===== config.mk =====
export PLATFORM = asap7
export DESIGN_NAME = mem_access_unit
export DESIGN_NICKNAME = d
export VERILOG_FILES = /design/src/rtl/mem_access_unit.sv
export SDC_FILE = /design/constraint.sdc
export NUM_CORES = 1
export LEC_CHECK = 0
export ABC_AREA = 0
export BUFFER_PORTS_ARGS = -buffer_cell BUFx2_ASAP7_75t_R
export CAP_MARGIN = 20
export CORE_ASPECT_RATIO = 0.5
export CORE_UTILIZATION = 44
export CORNER = TC
export DETAILED_ROUTE_END_ITERATION = 10
export GPL_TIMING_DRIVEN = 1
export PLACE_DENSITY = 0.76
export SYNTH_ARGS = -nofsm -noshare
export SYNTH_HDL_FRONTEND = slang
export SYNTH_SLANG_ARGS = --single-unit

===== constraint.sdc =====
# times in ps, capacitances in fF
create_clock -name clk -period 600 [get_ports clk]
set_clock_uncertainty 15 [all_clocks]
set_input_delay 90 -clock clk [delete_from_list [all_inputs] [get_ports clk]]
set_output_delay 90 -clock clk [all_outputs]
set_load 0.5 [all_outputs]

===== src/rtl/mem_access_unit.sv =====
`default_nettype none
// ============================================================================
// Module      : mem_access_unit
// Description : Req/ack bridge from the multicycle controller to a
//               variable-latency word memory; stalls the controller via busy.
//               Optional access timeout guarded by macro MEM_TIMEOUT_EN.
// Revision    : 1.0 - initial release
// ============================================================================
module mem_access_unit #(
    parameter int ADDR_W      = 13,
    parameter int DATA_W      = 13,
    parameter int TIMEOUT_CYC = 64
) (
    input  logic              clk,
    input  logic              rst_n,
    input  logic              mem_read,
    input  logic              mem_write,
    input  logic              sel_src_pc,
    input  logic              sel_src_tr,
    input  logic [ADDR_W-1:0] pc,
    input  logic [ADDR_W-1:0] tr_addr,
    input  logic [DATA_W-1:0] wdata,
    output logic              busy,
    output logic [DATA_W-1:0] rdata,
    output logic              done,
    output logic              err,
    output logic              mem_req,
    output logic              mem_we,
    output logic [ADDR_W-1:0] mem_addr,
    output logic [DATA_W-1:0] mem_wdata,
    input  logic              mem_ack,
    input  logic [DATA_W-1:0] mem_rdata
);

    typedef enum logic [1:0] {
        S_IDLE = 2'd0,
        S_REQ  = 2'd1,
        S_DONE = 2'd2
    } state_t;

    state_t            r_state;
    state_t            w_next;
    logic              w_start;
    logic              w_accept;
    logic              w_abort;
    logic [ADDR_W-1:0] w_addr;
    logic              r_we;
    logic [ADDR_W-1:0] r_addr;
    logic [DATA_W-1:0] r_wdata;
    logic [DATA_W-1:0] r_rdata;
    logic              r_err;

    assign w_start  = mem_read | mem_write;
    assign w_accept = (r_state == S_IDLE) && w_start;
    // sel_src_pc is only informative: pc is the fallback whenever TR is not selected
    assign w_addr   = sel_src_tr ? tr_addr : pc;

`ifdef MEM_TIMEOUT_EN
    localparam int c_CNT_W = ($clog2(TIMEOUT_CYC) > 8) ? $clog2(TIMEOUT_CYC) : 8;
    logic [c_CNT_W-1:0] r_cnt;

    always_ff @(posedge clk or negedge rst_n) begin
        if (!rst_n) begin
            r_cnt <= '0;
        end else if (r_state != S_REQ) begin
            r_cnt <= '0;
        end else if (!mem_ack) begin
            r_cnt <= r_cnt + 1'b1;
        end
    end

    assign w_abort = (r_state == S_REQ) && !mem_ack &&
                     (r_cnt == c_CNT_W'(TIMEOUT_CYC - 1));
`else
    logic w_unused_timeout_cfg;
    assign w_unused_timeout_cfg = (TIMEOUT_CYC == 0);
    assign w_abort = 1'b0;
`endif

    always_ff @(posedge clk or negedge rst_n) begin
        if (!rst_n) begin
            r_state <= S_IDLE;
        end else begin
            r_state <= w_next;
        end
    end

    always_comb begin
        w_next  = r_state;
        busy    = 1'b0;
        mem_req = 1'b0;
        done    = 1'b0;
        case (r_state)
            S_IDLE: begin
                busy = w_start;
                if (w_start) begin
                    w_next = S_REQ;
                end
            end
            S_REQ: begin
                busy    = 1'b1;
                mem_req = 1'b1;
                if (mem_ack || w_abort) begin
                    w_next = S_DONE;
                end
            end
            S_DONE: begin
                done   = 1'b1;
                w_next = S_IDLE;
            end
            default: begin
                w_next = S_IDLE;
            end
        endcase
    end

    // Request attributes are captured once at accept and frozen for the whole access
    always_ff @(posedge clk or negedge rst_n) begin
        if (!rst_n) begin
            r_we    <= 1'b0;
            r_addr  <= '0;
            r_wdata <= '0;
            r_rdata <= '0;
            r_err   <= 1'b0;
        end else begin
            if (w_accept) begin
                r_addr  <= w_addr;
                r_wdata <= wdata;
                r_we    <= mem_write;
                if (mem_read && mem_write) begin
                    r_err <= 1'b1;
                end
            end
            if ((r_state == S_REQ) && mem_ack && !r_we) begin
                r_rdata <= mem_rdata;
            end
            if (w_abort) begin
                r_err <= 1'b1;
            end
        end
    end

    assign mem_we    = r_we;
    assign mem_addr  = r_addr;
    assign mem_wdata = r_wdata;
    assign rdata     = r_rdata;
    assign err       = r_err;

endmodule
`default_nettype wire


===== asap7_excerpts/config.mk =====
# From asap7/config.mk (excerpt)
# A value set with ?= is a default, which the design's own settings replace.
export DONT_USE_CELLS          = *x1p*_ASAP7* *xp*_ASAP7*
export DONT_USE_CELLS          += SDF* ICG*
export PLACE_DENSITY ?= 0.60
export MIN_ROUTING_LAYER       ?= M2
export MIN_CLK_ROUTING_LAYER   ?= M4
export MAX_ROUTING_LAYER       ?= M7

===== asap7_excerpts/tech.lef =====
# From asap7/lef/asap7_tech_1x_201209.lef (excerpt)
LAYER M2
  TYPE ROUTING ;
  DIRECTION HORIZONTAL ;
  WIDTH 0.018 ;
  PITCH 0.045 0.036 ;
END M2
LAYER M3
  TYPE ROUTING ;
  DIRECTION VERTICAL ;
  PITCH 0.036 ;
  WIDTH 0.018 ;
END M3
LAYER M4
  TYPE ROUTING ;
  DIRECTION HORIZONTAL ;
  PITCH 0.048 ;
  WIDTH 0.024 ;
END M4
LAYER M5
  TYPE ROUTING ;
  DIRECTION VERTICAL ;
  PITCH 0.048 ;
  WIDTH 0.024 ;
END M5
LAYER M6
  TYPE ROUTING ;
  DIRECTION HORIZONTAL ;
  PITCH 0.064 ;
  WIDTH 0.032 ;
END M6
LAYER M7
  TYPE ROUTING ;
  DIRECTION VERTICAL ;
  PITCH 0.064 ;
  WIDTH 0.032 ;
  TYPE ROUTING ;
  DIRECTION VERTICAL ;
END M7
# From asap7/lef/asap7sc7p5t_28_R_1x_220121a.lef (excerpt)
SITE asap7sc7p5t
  CLASS CORE ;
  SIZE 0.054 BY 0.270 ;
END asap7sc7p5t

===== asap7_excerpts/setRC.tcl =====
# From asap7/setRC.tcl (excerpt)
# Resistance in kohm and capacitance in fF, per um of wire. Final timing uses extracted values instead.
set_layer_rc -layer M2 -resistance 4.62311E-02 -capacitance 1.84542E-01
set_layer_rc -layer M3 -resistance 3.63251E-02 -capacitance 1.53955E-01
set_layer_rc -layer M4 -resistance 2.03083E-02 -capacitance 1.89434E-01
set_layer_rc -layer M5 -resistance 1.93005E-02 -capacitance 1.71593E-01
set_layer_rc -layer M6 -resistance 1.18619E-02 -capacitance 1.76146E-01
set_layer_rc -layer M7 -resistance 1.25311E-02 -capacitance 1.47030E-01
set_wire_rc -signal -resistance 3.23151E-02 -capacitance 1.73323E-01
set_wire_rc -clock -resistance 5.13971E-02 -capacitance 1.44549E-01

===== asap7_excerpts/cells.lib =====
/* Excerpt of the cell library that the flow read, with its values unchanged. It holds, for a
   selection of cell families, the type with the most total area after synthesis (run 1). It also
   covers part of the worst setup path after layout (run 1). Delay tables are given for some arcs of
   that path. Where several tables fit an arc's edges, the slowest sets its delay; tables that set
   no delay on this path are left out. The other tables are samples, cut to their first index
   points. All files have the units and conditions of the first. Everything else is left out. */
/* asap7/lib/NLDM/asap7sc7p5t_AO_RVT_TT_nldm_211120.lib.gz */
library (asap7sc7p5t_AO_RVT_TT_nldm_211120) {
  delay_model : table_lookup;
  capacitive_load_unit (1,ff);
  leakage_power_unit : "1pW";
  time_unit : "1ps";
  voltage_unit : "1V";
  input_threshold_pct_fall : 50;
  input_threshold_pct_rise : 50;
  nom_temperature : 25;
  nom_voltage : 0.7;
  output_threshold_pct_fall : 50;
  output_threshold_pct_rise : 50;
  slew_lower_threshold_pct_fall : 10;
  slew_lower_threshold_pct_rise : 10;
  slew_upper_threshold_pct_fall : 90;
  slew_upper_threshold_pct_rise : 90;
  operating_conditions (PVT_0P7V_25C) {
    process : 1;
    temperature : 25;
    voltage : 0.7;
  }
  lu_table_template (delay_template_7x7_x1) {
    variable_1 : input_net_transition;
    variable_2 : total_output_net_capacitance;
  }
  power_lut_template (power_template_7x7_x1) {
    variable_1 : input_transition_time;
    variable_2 : total_output_net_capacitance;
  }
  cell (AO21x1_ASAP7_75t_R) {
    area : 0.08748;
    leakage_power () {
      value : 121.333;
    }
    pin (Y) {
      direction : output;
      function : "(A1 * A2) + (B)";
      timing () {
        related_pin : "B";
        timing_sense : positive_unate;
        timing_type : combinational;
        when : "(!A1 * A2)";
        cell_fall (delay_template_7x7_x1) {
          index_1 ("5, 10, 20, 40, 80, 160, 320");
          index_2 ("0.72, 1.44, 2.88, 5.76, 11.52, 23.04, 46.08");
          values ( \
            "20.81, 23.8612, 29.1279, 38.7999, 57.5879, 94.9455, 169.559", \
            "22.0584, 25.1099, 30.3734, 40.0511, 58.8442, 96.2096, 170.819", \
            "24.6174, 27.6486, 32.9208, 42.6057, 61.4042, 98.7667, 173.379", \
            "28.9417, 32.0751, 37.433, 47.1668, 65.987, 103.329, 177.942", \
            "35.149, 38.4277, 43.9538, 53.8348, 72.8262, 110.203, 184.794", \
            "44.1108, 47.6239, 53.3742, 63.4855, 82.4563, 120.003, 194.66", \
            "57.3373, 61.3034, 67.5283, 77.9373, 96.9572, 134.506, 209.271" \
          );
        }
      }
      internal_power () {
        related_pin : "B";
        when : "(!A1 * !A2)";
        rise_power (power_template_7x7_x1) {
          index_1 ("5, 10, 20");
          index_2 ("0.72, 1.44");
          values ( \
            "0.101072, 0.105126", \
            "0.096912, 0.100737", \
            "0.092836, 0.0960597" \
          );
        }
      }
    }
    pin (A1) {
      direction : input;
      capacitance : 0.556025;
      rise_capacitance : 0.556025;
      fall_capacitance : 0.547479;
    }
    pin (A2) {
      direction : input;
      capacitance : 0.57002;
      rise_capacitance : 0.57002;
      fall_capacitance : 0.56961;
    }
    pin (B) {
      direction : input;
      capacitance : 0.570737;
      rise_capacitance : 0.56451;
      fall_capacitance : 0.570737;
    }
  }
}
/* asap7/lib/NLDM/asap7sc7p5t_INVBUF_RVT_TT_nldm_220122.lib.gz */
library (asap7sc7p5t_INVBUF_RVT_TT_nldm_211120) {
  cell (INVx1_ASAP7_75t_R) {
    area : 0.04374;
    leakage_power () {
      value : 51.1588;
    }
    pin (Y) {
      direction : output;
      function : "!A";
    }
    pin (A) {
      direction : input;
      capacitance : 0.619928;
      rise_capacitance : 0.619928;
      fall_capacitance : 0.619647;
    }
  }
}
/* asap7/lib/NLDM/asap7sc7p5t_OA_RVT_TT_nldm_211120.lib.gz */
library (asap7sc7p5t_OA_RVT_TT_nldm_211120) {
  lu_table_template (delay_template_7x7_x1) {
    variable_1 : input_net_transition;
    variable_2 : total_output_net_capacitance;
  }
  cell (OA211x2_ASAP7_75t_R) {
    area : 0.11664;
    pin (Y) {
      direction : output;
      function : "(A1 * B * C) + (A2 * B * C)";
      timing () {
        related_pin : "B";
        timing_sense : positive_unate;
        timing_type : combinational;
        when : "(A1 * !A2 * C)";
        cell_fall (delay_template_7x7_x1) {
          index_1 ("5, 10, 20, 40, 80, 160, 320");
          index_2 ("1.44, 2.88, 5.76, 11.52, 23.04, 46.08, 92.16");
          values ( \
            "34.566, 38.7632, 45.3739, 56.333, 75.9934, 113.838, 188.925", \
            "36.2812, 40.4757, 47.0865, 58.0509, 77.7119, 115.555, 190.643", \
            "39.6785, 43.8654, 50.4735, 61.4356, 81.1039, 118.95, 194.04", \
            "47.2859, 51.4643, 58.0642, 69.0769, 88.8361, 126.73, 201.781", \
            "61.0942, 65.433, 72.0982, 83.139, 102.833, 140.658, 215.695", \
            "82.1573, 87.0145, 94.3401, 105.816, 125.895, 163.757, 238.789", \
            "112.258, 117.767, 125.984, 138.542, 159.18, 197.225, 272.311" \
          );
        }
      }
    }
    pin (A1) {
      direction : input;
      capacitance : 0.488092;
      rise_capacitance : 0.483123;
      fall_capacitance : 0.488092;
    }
    pin (A2) {
      direction : input;
      capacitance : 0.516908;
      rise_capacitance : 0.516651;
      fall_capacitance : 0.516908;
    }
    pin (B) {
      direction : input;
      capacitance : 0.393812;
      rise_capacitance : 0.393812;
      fall_capacitance : 0.387549;
    }
    pin (C) {
      direction : input;
      capacitance : 0.404454;
      rise_capacitance : 0.404454;
      fall_capacitance : 0.395856;
    }
  }
}
/* asap7/lib/NLDM/asap7sc7p5t_SEQ_RVT_TT_nldm_220123.lib */
library (asap7sc7p5t_SEQ_RVT_TT_nldm_220123) {
  power_lut_template (passive_power_template_7x1) {
    variable_1 : input_transition_time;
  }
  cell (DFFASRHQNx1_ASAP7_75t_R) {
    area : 0.37908;
    leakage_power () {
      value : 288.555;
    }
    pin (QN) {
      direction : output;
      function : "IQN";
    }
    pin (CLK) {
      direction : input;
      capacitance : 0.462899;
      rise_capacitance : 0.462899;
      fall_capacitance : 0.461096;
      internal_power () {
        when : "(!D * !RESETN * !SETN * !QN)";
        rise_power (passive_power_template_7x1) {
          index_1 ("5, 10");
          values ( \
            "0.267014, 0.264108" \
          );
        }
      }
    }
    pin (D) {
      direction : input;
      capacitance : 0.561679;
      rise_capacitance : 0.561679;
      fall_capacitance : 0.558755;
    }
    pin (RESETN) {
      direction : input;
      capacitance : 0.73979;
      rise_capacitance : 0.73979;
      fall_capacitance : 0.737324;
    }
    pin (SETN) {
      direction : input;
      capacitance : 1.07945;
      rise_capacitance : 1.07724;
      fall_capacitance : 1.07945;
    }
    ff (IQN,IQNN) {
      clear : "!SETN";
      clocked_on : "CLK";
      next_state : "!D";
      preset : "!RESETN";
    }
  }
}

**Use of the excerpt's cells after synthesis (run 1)**

Instances and area:

| cell | count | total area (um^2) |
|---|---|---|
| DFFASRHQNx1 | 43 | 16.300 |
| AO21x1 | 30 | 2.624 |
| INVx1 | 57 | 2.493 |
| OA211x2 | 14 | 1.633 |
| types not in the excerpt (12) | 75 | 7.523 |
| total | 219 | 30.574 |

**Worst setup path after layout (run 1), arc by arc**

With extracted wires. A load is pins plus wire; the timer also models wire resistance, so a delay can differ from the table's value at that load.

- Path type: flip-flop to output port
- Launch clock arrival: 55.8 ps

Arcs:

| cell | pins | edges | wire delay to the input (ps) | input slew (ps) | output load (fF) | cell delay (ps) | arrival at the output (ps) |
|---|---|---|---|---|---|---|---|
| DFFASRHQNx1 | CLK -> QN | rise -> fall | 0.0 | 24.8 | 11.68 | 108.7 | 164.5 |
| OA211x2 | B -> Y | fall -> fall | 1.1 | 97.4 | 17.44 | 97.0 | 262.6 |
| AO21x1 | B -> Y | fall -> fall | 1.9 | 73.6 | 0.58 | 33.5 | 298.0 |
| BUFx2 | A -> Y | fall -> fall | 0.0 | 11.1 | 0.64 | 18.9 | 316.9 |

- Arrival: 316.9 ps
- Data required time: 495.0 ps
- Setup slack: 178.1 ps

==> results of run 1 <==
## flip-flops by register name, indices dropped and copies added, names as in the netlist
| name | cells |
|---|---|
| err | 1 |
| mem_addr | 13 |
| mem_wdata | 13 |
| mem_we | 1 |
| r_state | 2 |
| rdata | 13 |
## power breakdown
part,internal [mW],switching (mW)
Combinational,0.0898,0.0783
Clock,0.0283,0.0281
Sequential,0.142,0.0253
Total,0.260,0.132
## final timing paths
kind / startpoint / to
hold reg to reg: mem_addr[10] / mem_addr[10]
max in group asynchronous: rst_n / mem_addr[5]
setup reg to reg: r_state[1] / mem_addr[0]
min in group asynchronous: rst_n / rdata[0]
setup / recovery: r_state[1] / busy
hold / removal: mem_addr[10] / mem_addr[10]
## metal layers
layer | global-route usage [%] | vias up | wire length (um)
M4 | 3.01 | 72 | 55
M5 | 3.84 | 0 | 59
M1 | - | 928 | -
M3 | 15.7 | 149 | 302
M2 | 14.1 | 1205 | 221
M7 | 0 | - | 0
M6 | 0 | 0 | 0
## metrics by stage
stage / hold slack, ps / setup WS, ps
finish: 41.4 / 178
global route: 39.6 / 165
CTS: 41.0 / 179
detailed placement: 42.8 / 243
global placement: 42.6 / 244
floorplan: 41.0 / 308
## cells in the final DEF, fill, tap and decap left out, drive strengths merged
master | Yosys | layout
BUF | 14 | 108
INV | 57 | 58
DFFASRHQN | 43 | 43
TIEHI | 1 | 43
AO21 | 30 | 30
AND2 | 17 | 17
OA211 | 14 | 14
AOI21 | 14 | 14
AND5 | 13 | 13
NAND2 | 13 | 13
OAI21 | 1 | 1
OR4 | 1 | 1
AND3 | 1 | 1
## cell families (layout without fill, tap and decap cells)
kind of cell           Yosys count  count (layout)  share of synthesized area (%)
AO/OA/AOI/OAI                   59              59                           19.6
other                            1              43                          0.143
flip-flops                      43              43                           53.3
buffers and inverters           71             166                           12.7
AND/OR/NAND/NOR                 45              45                           14.2
## area by class of cell
cell class	instances	area, um2
clock buffer	7	0.889
tie	43	1.88
inverter	57	2.49
multi-input combinational	104	10.3
tap	42	1.22
clock inverter	1	0.0729
timing repair buffer	101	7.36
fill	387	25.9
sequential	43	16.3
## critical path, delay by kind of cell (launching register included)
family	cells	cell delay [ps]
buffers and inverters	1	19
AOI/OAI and AO/OA	2	131
DFF	1	109
==> qor.json, run 1 <==
{
  "outcome": {
    "outcome": "completed"
  },
  "clocking": {
    "cts.path.max_buffers": 2,
    "cts_buffers": 5,
    "postCtsHoldBufs": 0,
    "cts_sinks": 43,
    "post_cts.resized_instances": 0,
    "postCtsSetupRepairBufs": 0,
    "tritoncts": "done",
    "path_clk_slew_ps": 25,
    "htree_levels": 2,
    "cts_root_buffer": "BUFx4_ASAP7_75t_R",
    "worst_skew_pair.late_latency_ps": 56
  },
  "final_layout": {
    "postLayoutCoreUtil_pct": 61.0,
    "post_layout_nonfiller_instances": 398,
    "layout-drive-gt1-share_pct": 39.3,
    "syn_to_final_growth_pct": 32.7,
    "diodes": 0,
    "num-nets-final": 414,
    "final_area_um2": 40.6
  },
  "drt": {
    "drt_wl_total_um": 638,
    "route.antenna.remaining_nets": 0,
    "drt-wirelength-per-cell_um": 1.60,
    "route.vias.total": 2354,
    "first_drt_iteration_drcs": 57,
    "firstDrtPassIters": 2,
    "via_per_inst": 5.91,
    "drc": 0
  },
  "yosys": {
    "async_reset_ff_share_pct": 100,
    "synth.area.top_cells": "DFFASRHQNx1_ASAP7_75t_R (53%), AO21x1_ASAP7_75t_R (8.6%), INVx1_ASAP7_75t_R (8.2%)",
    "postSynthCellCount": 219,
    "synthDominantAreaCellType": "DFFASRHQNx1_ASAP7_75t_R",
    "yosys.cell_count.top_type": "INVx1_ASAP7_75t_R",
    "number_of_warnings_issued_by_yosys": 1,
    "yosysSeqAreaShare_pct": 53.3,
    "syn_area_um2": 30.6,
    "synth.distinct_cells": 16,
    "synthesis.area_per_instance_um2": 0.140,
    "synth.ff_latch_count": 43,
    "synthDominantCellAreaShare_pct": 53.3,
    "postSynth.topFlopCell": "DFFASRHQNx1_ASAP7_75t_R",
    "synth.top_cells.by_count": "INVx1_ASAP7_75t_R (57), DFFASRHQNx1_ASAP7_75t_R (43), AO21x1_ASAP7_75t_R (30), AND2x2_ASAP7_75t_R (17)"
  },
  "sta": {
    "final.period_utilization_pct": 70.3,
    "max_freq_mhz": 2370,
    "worst_slew_margin_rel_pct": 30.6,
    "slew_violations": 0,
    "rsz0062_at_grt": "false",
    "totalNegativeSetupSlack_ps": 0,
    "max_slew.worst_pin.slew_ps": 222,
    "final_period_minus_worst_setup_slack_ps": 422,
    "final_hold_viol_count": 0,
    "setup_viol": 0
  },
  "pwr": {
    "totalPowerFinal_uw": 391,
    "powerDensity_mw_per_mm2": 9650,
    "leakage_power_total_nw": 26.2,
    "power.ir.vdd_worst_mv": 3.27
  },
  "place": {
    "place_inst": 390,
    "hpwl_um": 482,
    "gp_congestion": 0.544,
    "placement.io_buffers": 101,
    "detailed_place.area_um2": 39.6
  },
  "worst_setup_path": {
    "reg2reg_depth": 3,
    "timing.critical_path.required_ps": 495,
    "slowest_delay_ps": 109,
    "crit_slowest_cell": "DFFASRHQNx1_ASAP7_75t_R",
    "critical_path_arrival_ps": 317,
    "cell_by_cell_trace_of_the_critical_path": "OA211x2 > AO21x1 > BUFx2",
    "ff2ff_setup_slack_ps": 283,
    "critical_path.max_fanout": 28,
    "end_kind": "output port",
    "startpoint_type": "flop",
    "timing.setup.critical_path_class": "flop to output port"
  },
  "global_routing": {
    "via_count_of_the_first_global_routing_pass": 2420,
    "groute.usage.overall_pct": 7.42,
    "wire_length_of_the_first_global_routing_pass_um": 1030,
    "gr-total-overflow": 0,
    "maximum_number_of_pins_on_one_net_before_global_route_repair": 44
  },
  "flow_run": {
    "cap_violations": 0
  },
  "die": {
    "coreArea_um2": 66.4,
    "initial_core_util_pct": 46.0,
    "rows": 21,
    "ioPinCount": 103,
    "fp.dieW_um": 13.8,
    "die_h_um": 7.89,
    "die_area_um2": 109
  },
  "hold_path": {
    "hold_path.class": "flop to flop",
    "timing.hold.worst_path_depth": 1
  }
}
Power figures use the tool's default switching activity.
==> run 2, diff against run 1 <==
- PLACE_DENSITY: 0.76 -> 0.78
- clock period: 600 -> 370 ps (I/O delays scaled with it)
==> qor.json, run 2 (same netlist as run 1, synthesis figures left out) <==
{
  "clocking": {
    "htree_levels": {"value": 2, "change": "unchanged"},
    "path_clk_slew": {"value": 23, "unit": "ps", "change": "-2 ps"},
    "cts_buffers": {"value": 5, "change": "unchanged"},
    "cts.path.max_buffers": {"value": 2, "change": "unchanged"},
    "tritoncts": "done",
    "postCtsSetupRepairBufs": {"value": 0, "change": "unchanged"},
    "cts_sinks": {"value": 43, "change": "unchanged"},
    "postCtsHoldBufs": {"value": 0, "change": "unchanged"},
    "cts_root_buffer": "BUFx4_ASAP7_75t_R",
    "worst_skew_pair.late_latency": {"value": 55, "unit": "ps", "change": "about the same"},
    "post_cts.resized_instances": {"value": 0, "change": "unchanged"}
  },
  "pwr": {
    "leakage_power_total": {"value": 26.3, "unit": "nW", "change": "+0.26%"},
    "power.ir.vdd_worst": {"value": 5.59, "unit": "mV", "change": "+71%"},
    "combPwrFrac": {"value": 44.0, "unit": "%", "change": "+1.1 points"},
    "switching_power": {"value": 213, "unit": "uW", "change": "+62%"},
    "pwr-share-seq": {"value": 42.2, "unit": "%", "change": "-0.4 points"},
    "sw_share": {"value": 33.6, "unit": "%", "change": "-0.068 points"},
    "powerDensity": {"value": 15600, "unit": "mW/mm2", "change": "+62%"},
    "intPower": {"value": 421, "unit": "uW", "change": "+62%"},
    "share_clk_of_total_power": {"value": 13.8, "unit": "%", "change": "-0.6 points"}
  },
  "drt": {
    "first_drt_iteration_drcs": {"value": 23, "change": "-60%"},
    "drt_wl_total": {"value": 670, "unit": "um", "change": "+5.0%"},
    "drc": {"value": 0, "change": "unchanged"},
    "route.vias.total": {"value": 2405, "change": "+2.2%"},
    "drt-wirelength-per-cell": {"value": 1.68, "unit": "um", "change": "+5.0%"},
    "route.m4.wl": {"value": 56, "unit": "um", "change": "+1.8%"},
    "routed-wl-m3": {"value": 318, "unit": "um", "change": "+5.3%"},
    "top_layer": "M5",
    "route.antenna.remaining_nets": {"value": 0, "change": "unchanged"},
    "via_per_inst": {"value": 6.04, "change": "+2.2%"},
    "firstDrtPassIters": {"value": 2, "change": "unchanged"},
    "m2_length": {"value": 224, "unit": "um", "change": "+1.4%"}
  },
  "worst_setup_path": {
    "cell_by_cell_trace_of_the_critical_path": "OA211x2 > AO21x1 > BUFx2",
    "critical_path_arrival": {"value": 265, "unit": "ps", "change": "-52 ps"},
    "cp-startpoint": "r_state[0]",
    "rr_startpoint": "r_state[0]",
    "timing.setup.critical_path_class": "flop to output port",
    "critical_path.max_fanout": {"value": 28, "change": "unchanged"},
    "startpoint_type": "flop",
    "slowest_delay": {"value": 80, "unit": "ps", "change": "-28 ps"},
    "crit_slowest_cell": "OA211x2_ASAP7_75t_R",
    "timing.critical_path.required": {"value": 300, "unit": "ps", "change": "-196 ps"},
    "end_kind": "output port"
  },
  "final_layout": {
    "layout-drive-gt1-share": {"value": 39.3, "unit": "%", "change": "unchanged"},
    "final_common_cell": "BUFx2_ASAP7_75t_R",
    "syn_to_final_growth": {"value": 32.7, "unit": "%", "change": "about the same"},
    "top_library_cells_by_usage_in_the_layout_fill_and_taps_aside": "BUFx2_ASAP7_75t_R (101), INVx1_ASAP7_75t_R (57), DFFASRHQNx1_ASAP7_75t_R (43), TIEHIx1_ASAP7_75t_R (43), AO21x1_ASAP7_75t_R (30)",
    "fillCellCount": {"value": 386, "change": "-0.26%"},
    "num-nets-final": {"value": 415, "change": "+0.24%"},
    "postLayoutCoreUtil": {"value": 61.1, "unit": "%", "change": "about the same"},
    "diodes": {"value": 0, "change": "unchanged"}
  },
  "die": {
    "coreArea": {"value": 66.4, "unit": "um2", "change": "unchanged"},
    "die_h": {"value": 7.89, "unit": "um", "change": "unchanged"},
    "ioPinCount": {"value": 103, "change": "unchanged"},
    "initial_core_util": {"value": 46.0, "unit": "%", "change": "unchanged"},
    "rows": {"value": 21, "change": "unchanged"},
    "fp.dieW": {"value": 13.8, "unit": "um", "change": "unchanged"},
    "die_area": {"value": 109, "unit": "um2", "change": "unchanged"}
  },
  "sta": {
    "max_freq_mhz": 2990,
    "setup_viol": {"value": 0, "change": "unchanged"},
    "worst_slew_margin_rel": {"value": 29.1, "unit": "%", "change": "-1.5 points"},
    "totalNegativeSetupSlack": {"value": 0, "unit": "ps", "change": "unchanged"},
    "final_hold_viol_count": {"value": 0, "change": "unchanged"},
    "slew_violations": {"value": 0, "change": "unchanged"},
    "max_slew.worst_pin.slew": {"value": 227, "unit": "ps", "change": "+4.76 ps"},
    "final_period_minus_worst_setup_slack_ps": 335,
    "rsz0062_at_grt": "false",
    "final.period_utilization_pct": 90.5,
    "worst_hold_margin": {"value": 8.50, "unit": "ps", "change": "-32.9 ps"}
  },
  "global_routing": {
    "gr-total-overflow": {"value": 0, "change": "unchanged"},
    "wire_length_of_the_first_global_routing_pass": {"value": 1110, "unit": "um", "change": "+7.7%"},
    "groute.usage.overall": {"value": 7.99, "unit": "%", "change": "+0.56 points"},
    "maximum_number_of_pins_on_one_net_before_global_route_repair": {"value": 44, "change": "unchanged"},
    "via_count_of_the_first_global_routing_pass": {"value": 2589, "change": "+7.0%"}
  },
  "flow_run": {
    "cap_violations": {"value": 0, "change": "unchanged"}
  },
  "place": {
    "placement.io_buffers": {"value": 101, "change": "unchanged"},
    "gp_congestion": {"value": 0.535, "change": "-1.6%"},
    "hpwl": {"value": 505, "unit": "um", "change": "+4.9%"}
  },
  "hold_path": {
    "critical_hold_path_startpoint": "mem_write",
    "hold_path.class": "input port to flop"
  },
  "outcome": {
    "outcome": "completed"
  }
}
run 2: cell count changes in the layout (fill, tap and decap cells not counted):
cell               previous run  this run
INVx3_ASAP7_75t_R             1         0
BUFx3_ASAP7_75t_R             0         1
run 2: critical path, delay by kind of cell, from the launching register on:
| family | cells | cell delay [ps] |
|---|---|---|
| AO/OA/AOI/OAI | 2 | 114 |
| buffers and inverters | 1 | 19 |
| flip-flops | 1 | 74 |
run 2: path summary, 6_finish.rpt:
path,end,slack (ps),cells past startpoint
min in group asynchronous,mem_addr[6],17,1
min reg2reg,mem_addr[9],42,1
min,mem_we,9,2
max,busy,35,3
max in group asynchronous,rdata[5],285,1
max reg2reg,mem_addr[2],102,3
run 2: cell type report:
cell class              instances  area (um2)  area share, %
flip-flops and latches         43        16.3           40.2
clock buffers                   7       0.889           2.19
repair buffers                102        7.45           18.4
well taps                      42        1.22           3.02
inverters                      57        2.49           6.14
tie cells                      43        1.88           4.64
multi-input cells             104        10.3           25.5
run 2: stage by stage:
step,instance area [um2],setup slack (ps),std cells,power (mW)
floorplan,32.4,117,261,0.463
global route,40.6,24.6,398,0.662
global placement,39.7,100,391,0.548
finish,40.6,35.0,398,0.634
CTS,40.6,32.7,398,0.639
detailed placement,39.7,97.5,391,0.553
run 2: routing by layer:
metal / GRT usage (%) / up-vias
M7: 0 / -
M1: - / 929
M6: 0 / 0
M5: 4.50 / 0
M2: 14.7 / 1245
M3: 17.1 / 156
M4: 3.19 / 75
run 2: power by group through the flow:
| stage | sequential [mW] | combinational (mW) | clock (mW) |
|---|---|---|---|
| 2_1_floorplan | 0.263 | 0.201 | 0 |
| 3_3_place_gp | 0.271 | 0.277 | 0 |
| 3_5_place_dp | 0.272 | 0.281 | 0 |
| 4_1_cts | 0.268 | 0.282 | 0.0887 |
| 5_1_grt | 0.272 | 0.298 | 0.0922 |
| 6_report | 0.267 | 0.279 | 0.0875 |
==> run 3, diff against run 2 <==
- clock period: 370 -> 293 ps (I/O delays scaled with it)
==> qor.json, run 3 (same netlist as run 1, synthesis figures left out) <==
{
  "final_layout": {
    "top_library_cells_by_usage_in_the_layout_fill_and_taps_aside": "BUFx2_ASAP7_75t_R (103), INVx1_ASAP7_75t_R (56), DFFASRHQNx1_ASAP7_75t_R (43), TIEHIx1_ASAP7_75t_R (43), AO21x1_ASAP7_75t_R (30)",
    "postLayoutCoreUtil": {"value": 62.0, "unit": "%", "change": "+0.90 points"},
    "diodes": {"value": 0, "change": "unchanged"},
    "syn_to_final_growth_pct": 34.7,
    "final_common_cell": "BUFx2_ASAP7_75t_R",
    "num-nets-final": {"value": 421, "change": "+1.4%"},
    "fillCellCount": {"value": 404, "change": "+4.7%"},
    "layout-drive-gt1-share": {"value": 40.8, "unit": "%", "change": "+1.4 points"}
  },
  "sta": {
    "final.period_utilization_pct": 97.8,
    "totalNegativeSetupSlack": {"value": 0, "unit": "ps", "change": "unchanged"},
    "worst_slew_margin_rel": {"value": 40.9, "unit": "%", "change": "+12 points"},
    "final_period_minus_worst_setup_slack_ps": 287,
    "max_slew.worst_pin.slew": {"value": 189, "unit": "ps", "change": "-37.7 ps"},
    "post-route-worst-setup-slack": {"value": 6.41, "unit": "ps", "change": "-28.6 ps"},
    "worst_hold_margin": {"value": 6.48, "unit": "ps", "change": "-2.03 ps"},
    "rsz0062_at_grt": "false",
    "max_freq_mhz": 3490,
    "slew_violations": {"value": 0, "change": "unchanged"},
    "setup_viol": {"value": 0, "change": "unchanged"},
    "final_hold_viol_count": {"value": 0, "change": "unchanged"}
  },
  "place": {
    "placement.io_buffers": {"value": 101, "change": "unchanged"},
    "hpwl": {"value": 500, "unit": "um", "change": "-0.97%"},
    "dp_slack": {"value": 29.1, "unit": "ps", "change": "-68.4 ps"},
    "gp_congestion": {"value": 0.540, "change": "+0.77%"}
  },
  "worst_setup_path": {
    "setup.worst_path.end": "busy",
    "end_kind": "output port",
    "ff2ff_setup_slack": {"value": 44, "unit": "ps", "change": "-58 ps"},
    "timing.critical_path.required": {"value": 234, "unit": "ps", "change": "-65 ps"},
    "timing.setup.critical_path_class": "flop to output port",
    "capture_point_of_the_worst_reg_to_reg_path": "mem_wdata[4]",
    "critical_path.max_fanout": {"value": 5, "change": "-82%"},
    "cp-startpoint": "r_state[0]",
    "rr_startpoint": "r_state[1]",
    "critical_path_arrival": {"value": 228, "unit": "ps", "change": "-37 ps"},
    "reg2reg_depth": {"value": 5, "change": "+2"},
    "startpoint_type": "flop"
  },
  "global_routing": {
    "via_count_of_the_first_global_routing_pass": {"value": 2514, "change": "-2.9%"},
    "gr-total-overflow": {"value": 0, "change": "unchanged"},
    "grt_util_m4": {"value": 2.90, "unit": "%", "change": "-0.29 points"},
    "globalRoute.busiestLayer": "M3",
    "groute.usage.overall": {"value": 7.85, "unit": "%", "change": "-0.14 points"},
    "wire_length_of_the_first_global_routing_pass": {"value": 1100, "unit": "um", "change": "-1.1%"},
    "maximum_number_of_pins_on_one_net_before_global_route_repair": {"value": 44, "change": "unchanged"},
    "grt_use_m2": {"value": 15.2, "unit": "%", "change": "+0.54 points"},
    "grt.m3_usage": {"value": 16.8, "unit": "%", "change": "-0.21 points"}
  },
  "drt": {
    "drt-wirelength-per-cell": {"value": 1.65, "unit": "um", "change": "-1.7%"},
    "firstDrtPassIters": {"value": 3, "change": "+1"},
    "via_per_inst": {"value": 6.00, "change": "-0.63%"},
    "drt_wl_total": {"value": 670, "unit": "um", "change": "unchanged"},
    "route.vias.total": {"value": 2432, "change": "+1.1%"},
    "first_drt_iteration_drcs": {"value": 66, "change": "+190%"},
    "drc": {"value": 0, "change": "unchanged"},
    "route.antenna.remaining_nets": {"value": 0, "change": "unchanged"}
  },
  "clocking": {
    "cts_root_buffer": "BUFx4_ASAP7_75t_R",
    "cts.path.max_buffers": {"value": 2, "change": "unchanged"},
    "htree_levels": {"value": 2, "change": "unchanged"},
    "tritoncts": "done",
    "worst_skew_pair.late_latency": {"value": 55, "unit": "ps", "change": "about the same"},
    "cts_buffers": {"value": 5, "change": "unchanged"},
    "cts_sinks": {"value": 43, "change": "unchanged"},
    "path_clk_slew": {"value": 24, "unit": "ps", "change": "about the same"}
  },
  "die": {
    "die_area": {"value": 109, "unit": "um2", "change": "unchanged"},
    "fp.dieW": {"value": 13.8, "unit": "um", "change": "unchanged"},
    "die_h": {"value": 7.89, "unit": "um", "change": "unchanged"},
    "ioPinCount": {"value": 103, "change": "unchanged"},
    "rows": {"value": 21, "change": "unchanged"},
    "coreArea": {"value": 66.4, "unit": "um2", "change": "unchanged"},
    "initial_core_util": {"value": 46.0, "unit": "%", "change": "unchanged"}
  },
  "pwr": {
    "pwr-share-seq": {"value": 40.8, "unit": "%", "change": "-1.4 points"},
    "powerDensity": {"value": 19700, "unit": "mW/mm2", "change": "+26%"},
    "switching_power": {"value": 272, "unit": "uW", "change": "+28%"},
    "sw_share": {"value": 33.5, "unit": "%", "change": "-0.066 points"},
    "intPower": {"value": 540, "unit": "uW", "change": "+28%"},
    "leakage_power_total": {"value": 26.9, "unit": "nW", "change": "+2.5%"},
    "combPwrFrac": {"value": 46.3, "unit": "%", "change": "+2.3 points"},
    "power.ir.vdd_worst": {"value": 5.85, "unit": "mV", "change": "+4.7%"},
    "share_clk_of_total_power": {"value": 13.0, "unit": "%", "change": "-0.8 points"}
  },
  "outcome": {
    "outcome": "completed"
  },
  "hold_path": {
    "hold_path.class": "input port to flop"
  },
  "flow_run": {
    "cap_violations": {"value": 0, "change": "unchanged"}
  }
}
-- run 3: cell type report --
type,count,area (um2),area share (%)
multi-input combinational,105,10.5,25.4
tie,43,1.88,4.57
inverter,57,2.51,6.09
sequential,43,16.3,39.6
tap,42,1.22,2.97
clock buffer,8,0.860,2.09
timing repair buffer,107,7.95,19.3
-- run 3: stage by stage --
step	power [mW]	area [um2]	cells
floorplan	0.585	32.4	261
global placement	0.698	39.9	393
detailed placement	0.705	39.9	393
CTS	0.813	41.0	403
global route	0.850	41.2	405
finish	0.812	41.2	405
-- run 3: power groups by stage --
stage          registers (mW)  logic [mW]  clock network, mW
2_1_floorplan           0.332       0.253                  0
3_3_place_gp            0.335       0.363                  0
3_5_place_dp            0.336       0.369                  0
6_report                0.331       0.376              0.105
4_1_cts                 0.332       0.374              0.107
5_1_grt                 0.336       0.401              0.113
-- run 3: worst min-delay path by stage --
stage / from / slack, ps / cells past startpoint / endpoint
final: mem_read / 6 / 3 / mem_we
after global routing: wdata[0] / 5 / 3 / mem_wdata[0]
after CTS: mem_read / 6 / 3 / mem_we
after detailed placement: mem_addr[9] / 43 / 1 / mem_addr[9]
after global placement: mem_addr[1] / 43 / 1 / mem_addr[1]
after floorplan: rst_n / 8 / 0 / err
-- run 3: critical path, stage by stage, from the launching register on --
cell and delay (ps):
DFFASRHQNx1_ASAP7_75t_R 78, OA211x2_ASAP7_75t_R 53, AO21x1_ASAP7_75t_R 24, BUFx3_ASAP7_75t_R 17
-- run 3: layer usage --
layer  wire length, um  part of all wire [%]
M6                   0                     0
M4                  60                   9.0
M7                   0                     0
M3                 322                    48
M2                 228                    34
M5                  59                   8.8
-- run 3: timing repair --
item                                   in CTS  in global routing
hold buffers                                1                  0
endpoints found under the hold margin       1                  0
pin swaps                                   1                  1
setup endpoints to repair                   2                  2
cloned                                      1                  0
resized for setup                           1                  1
setup buffers                               0                  2
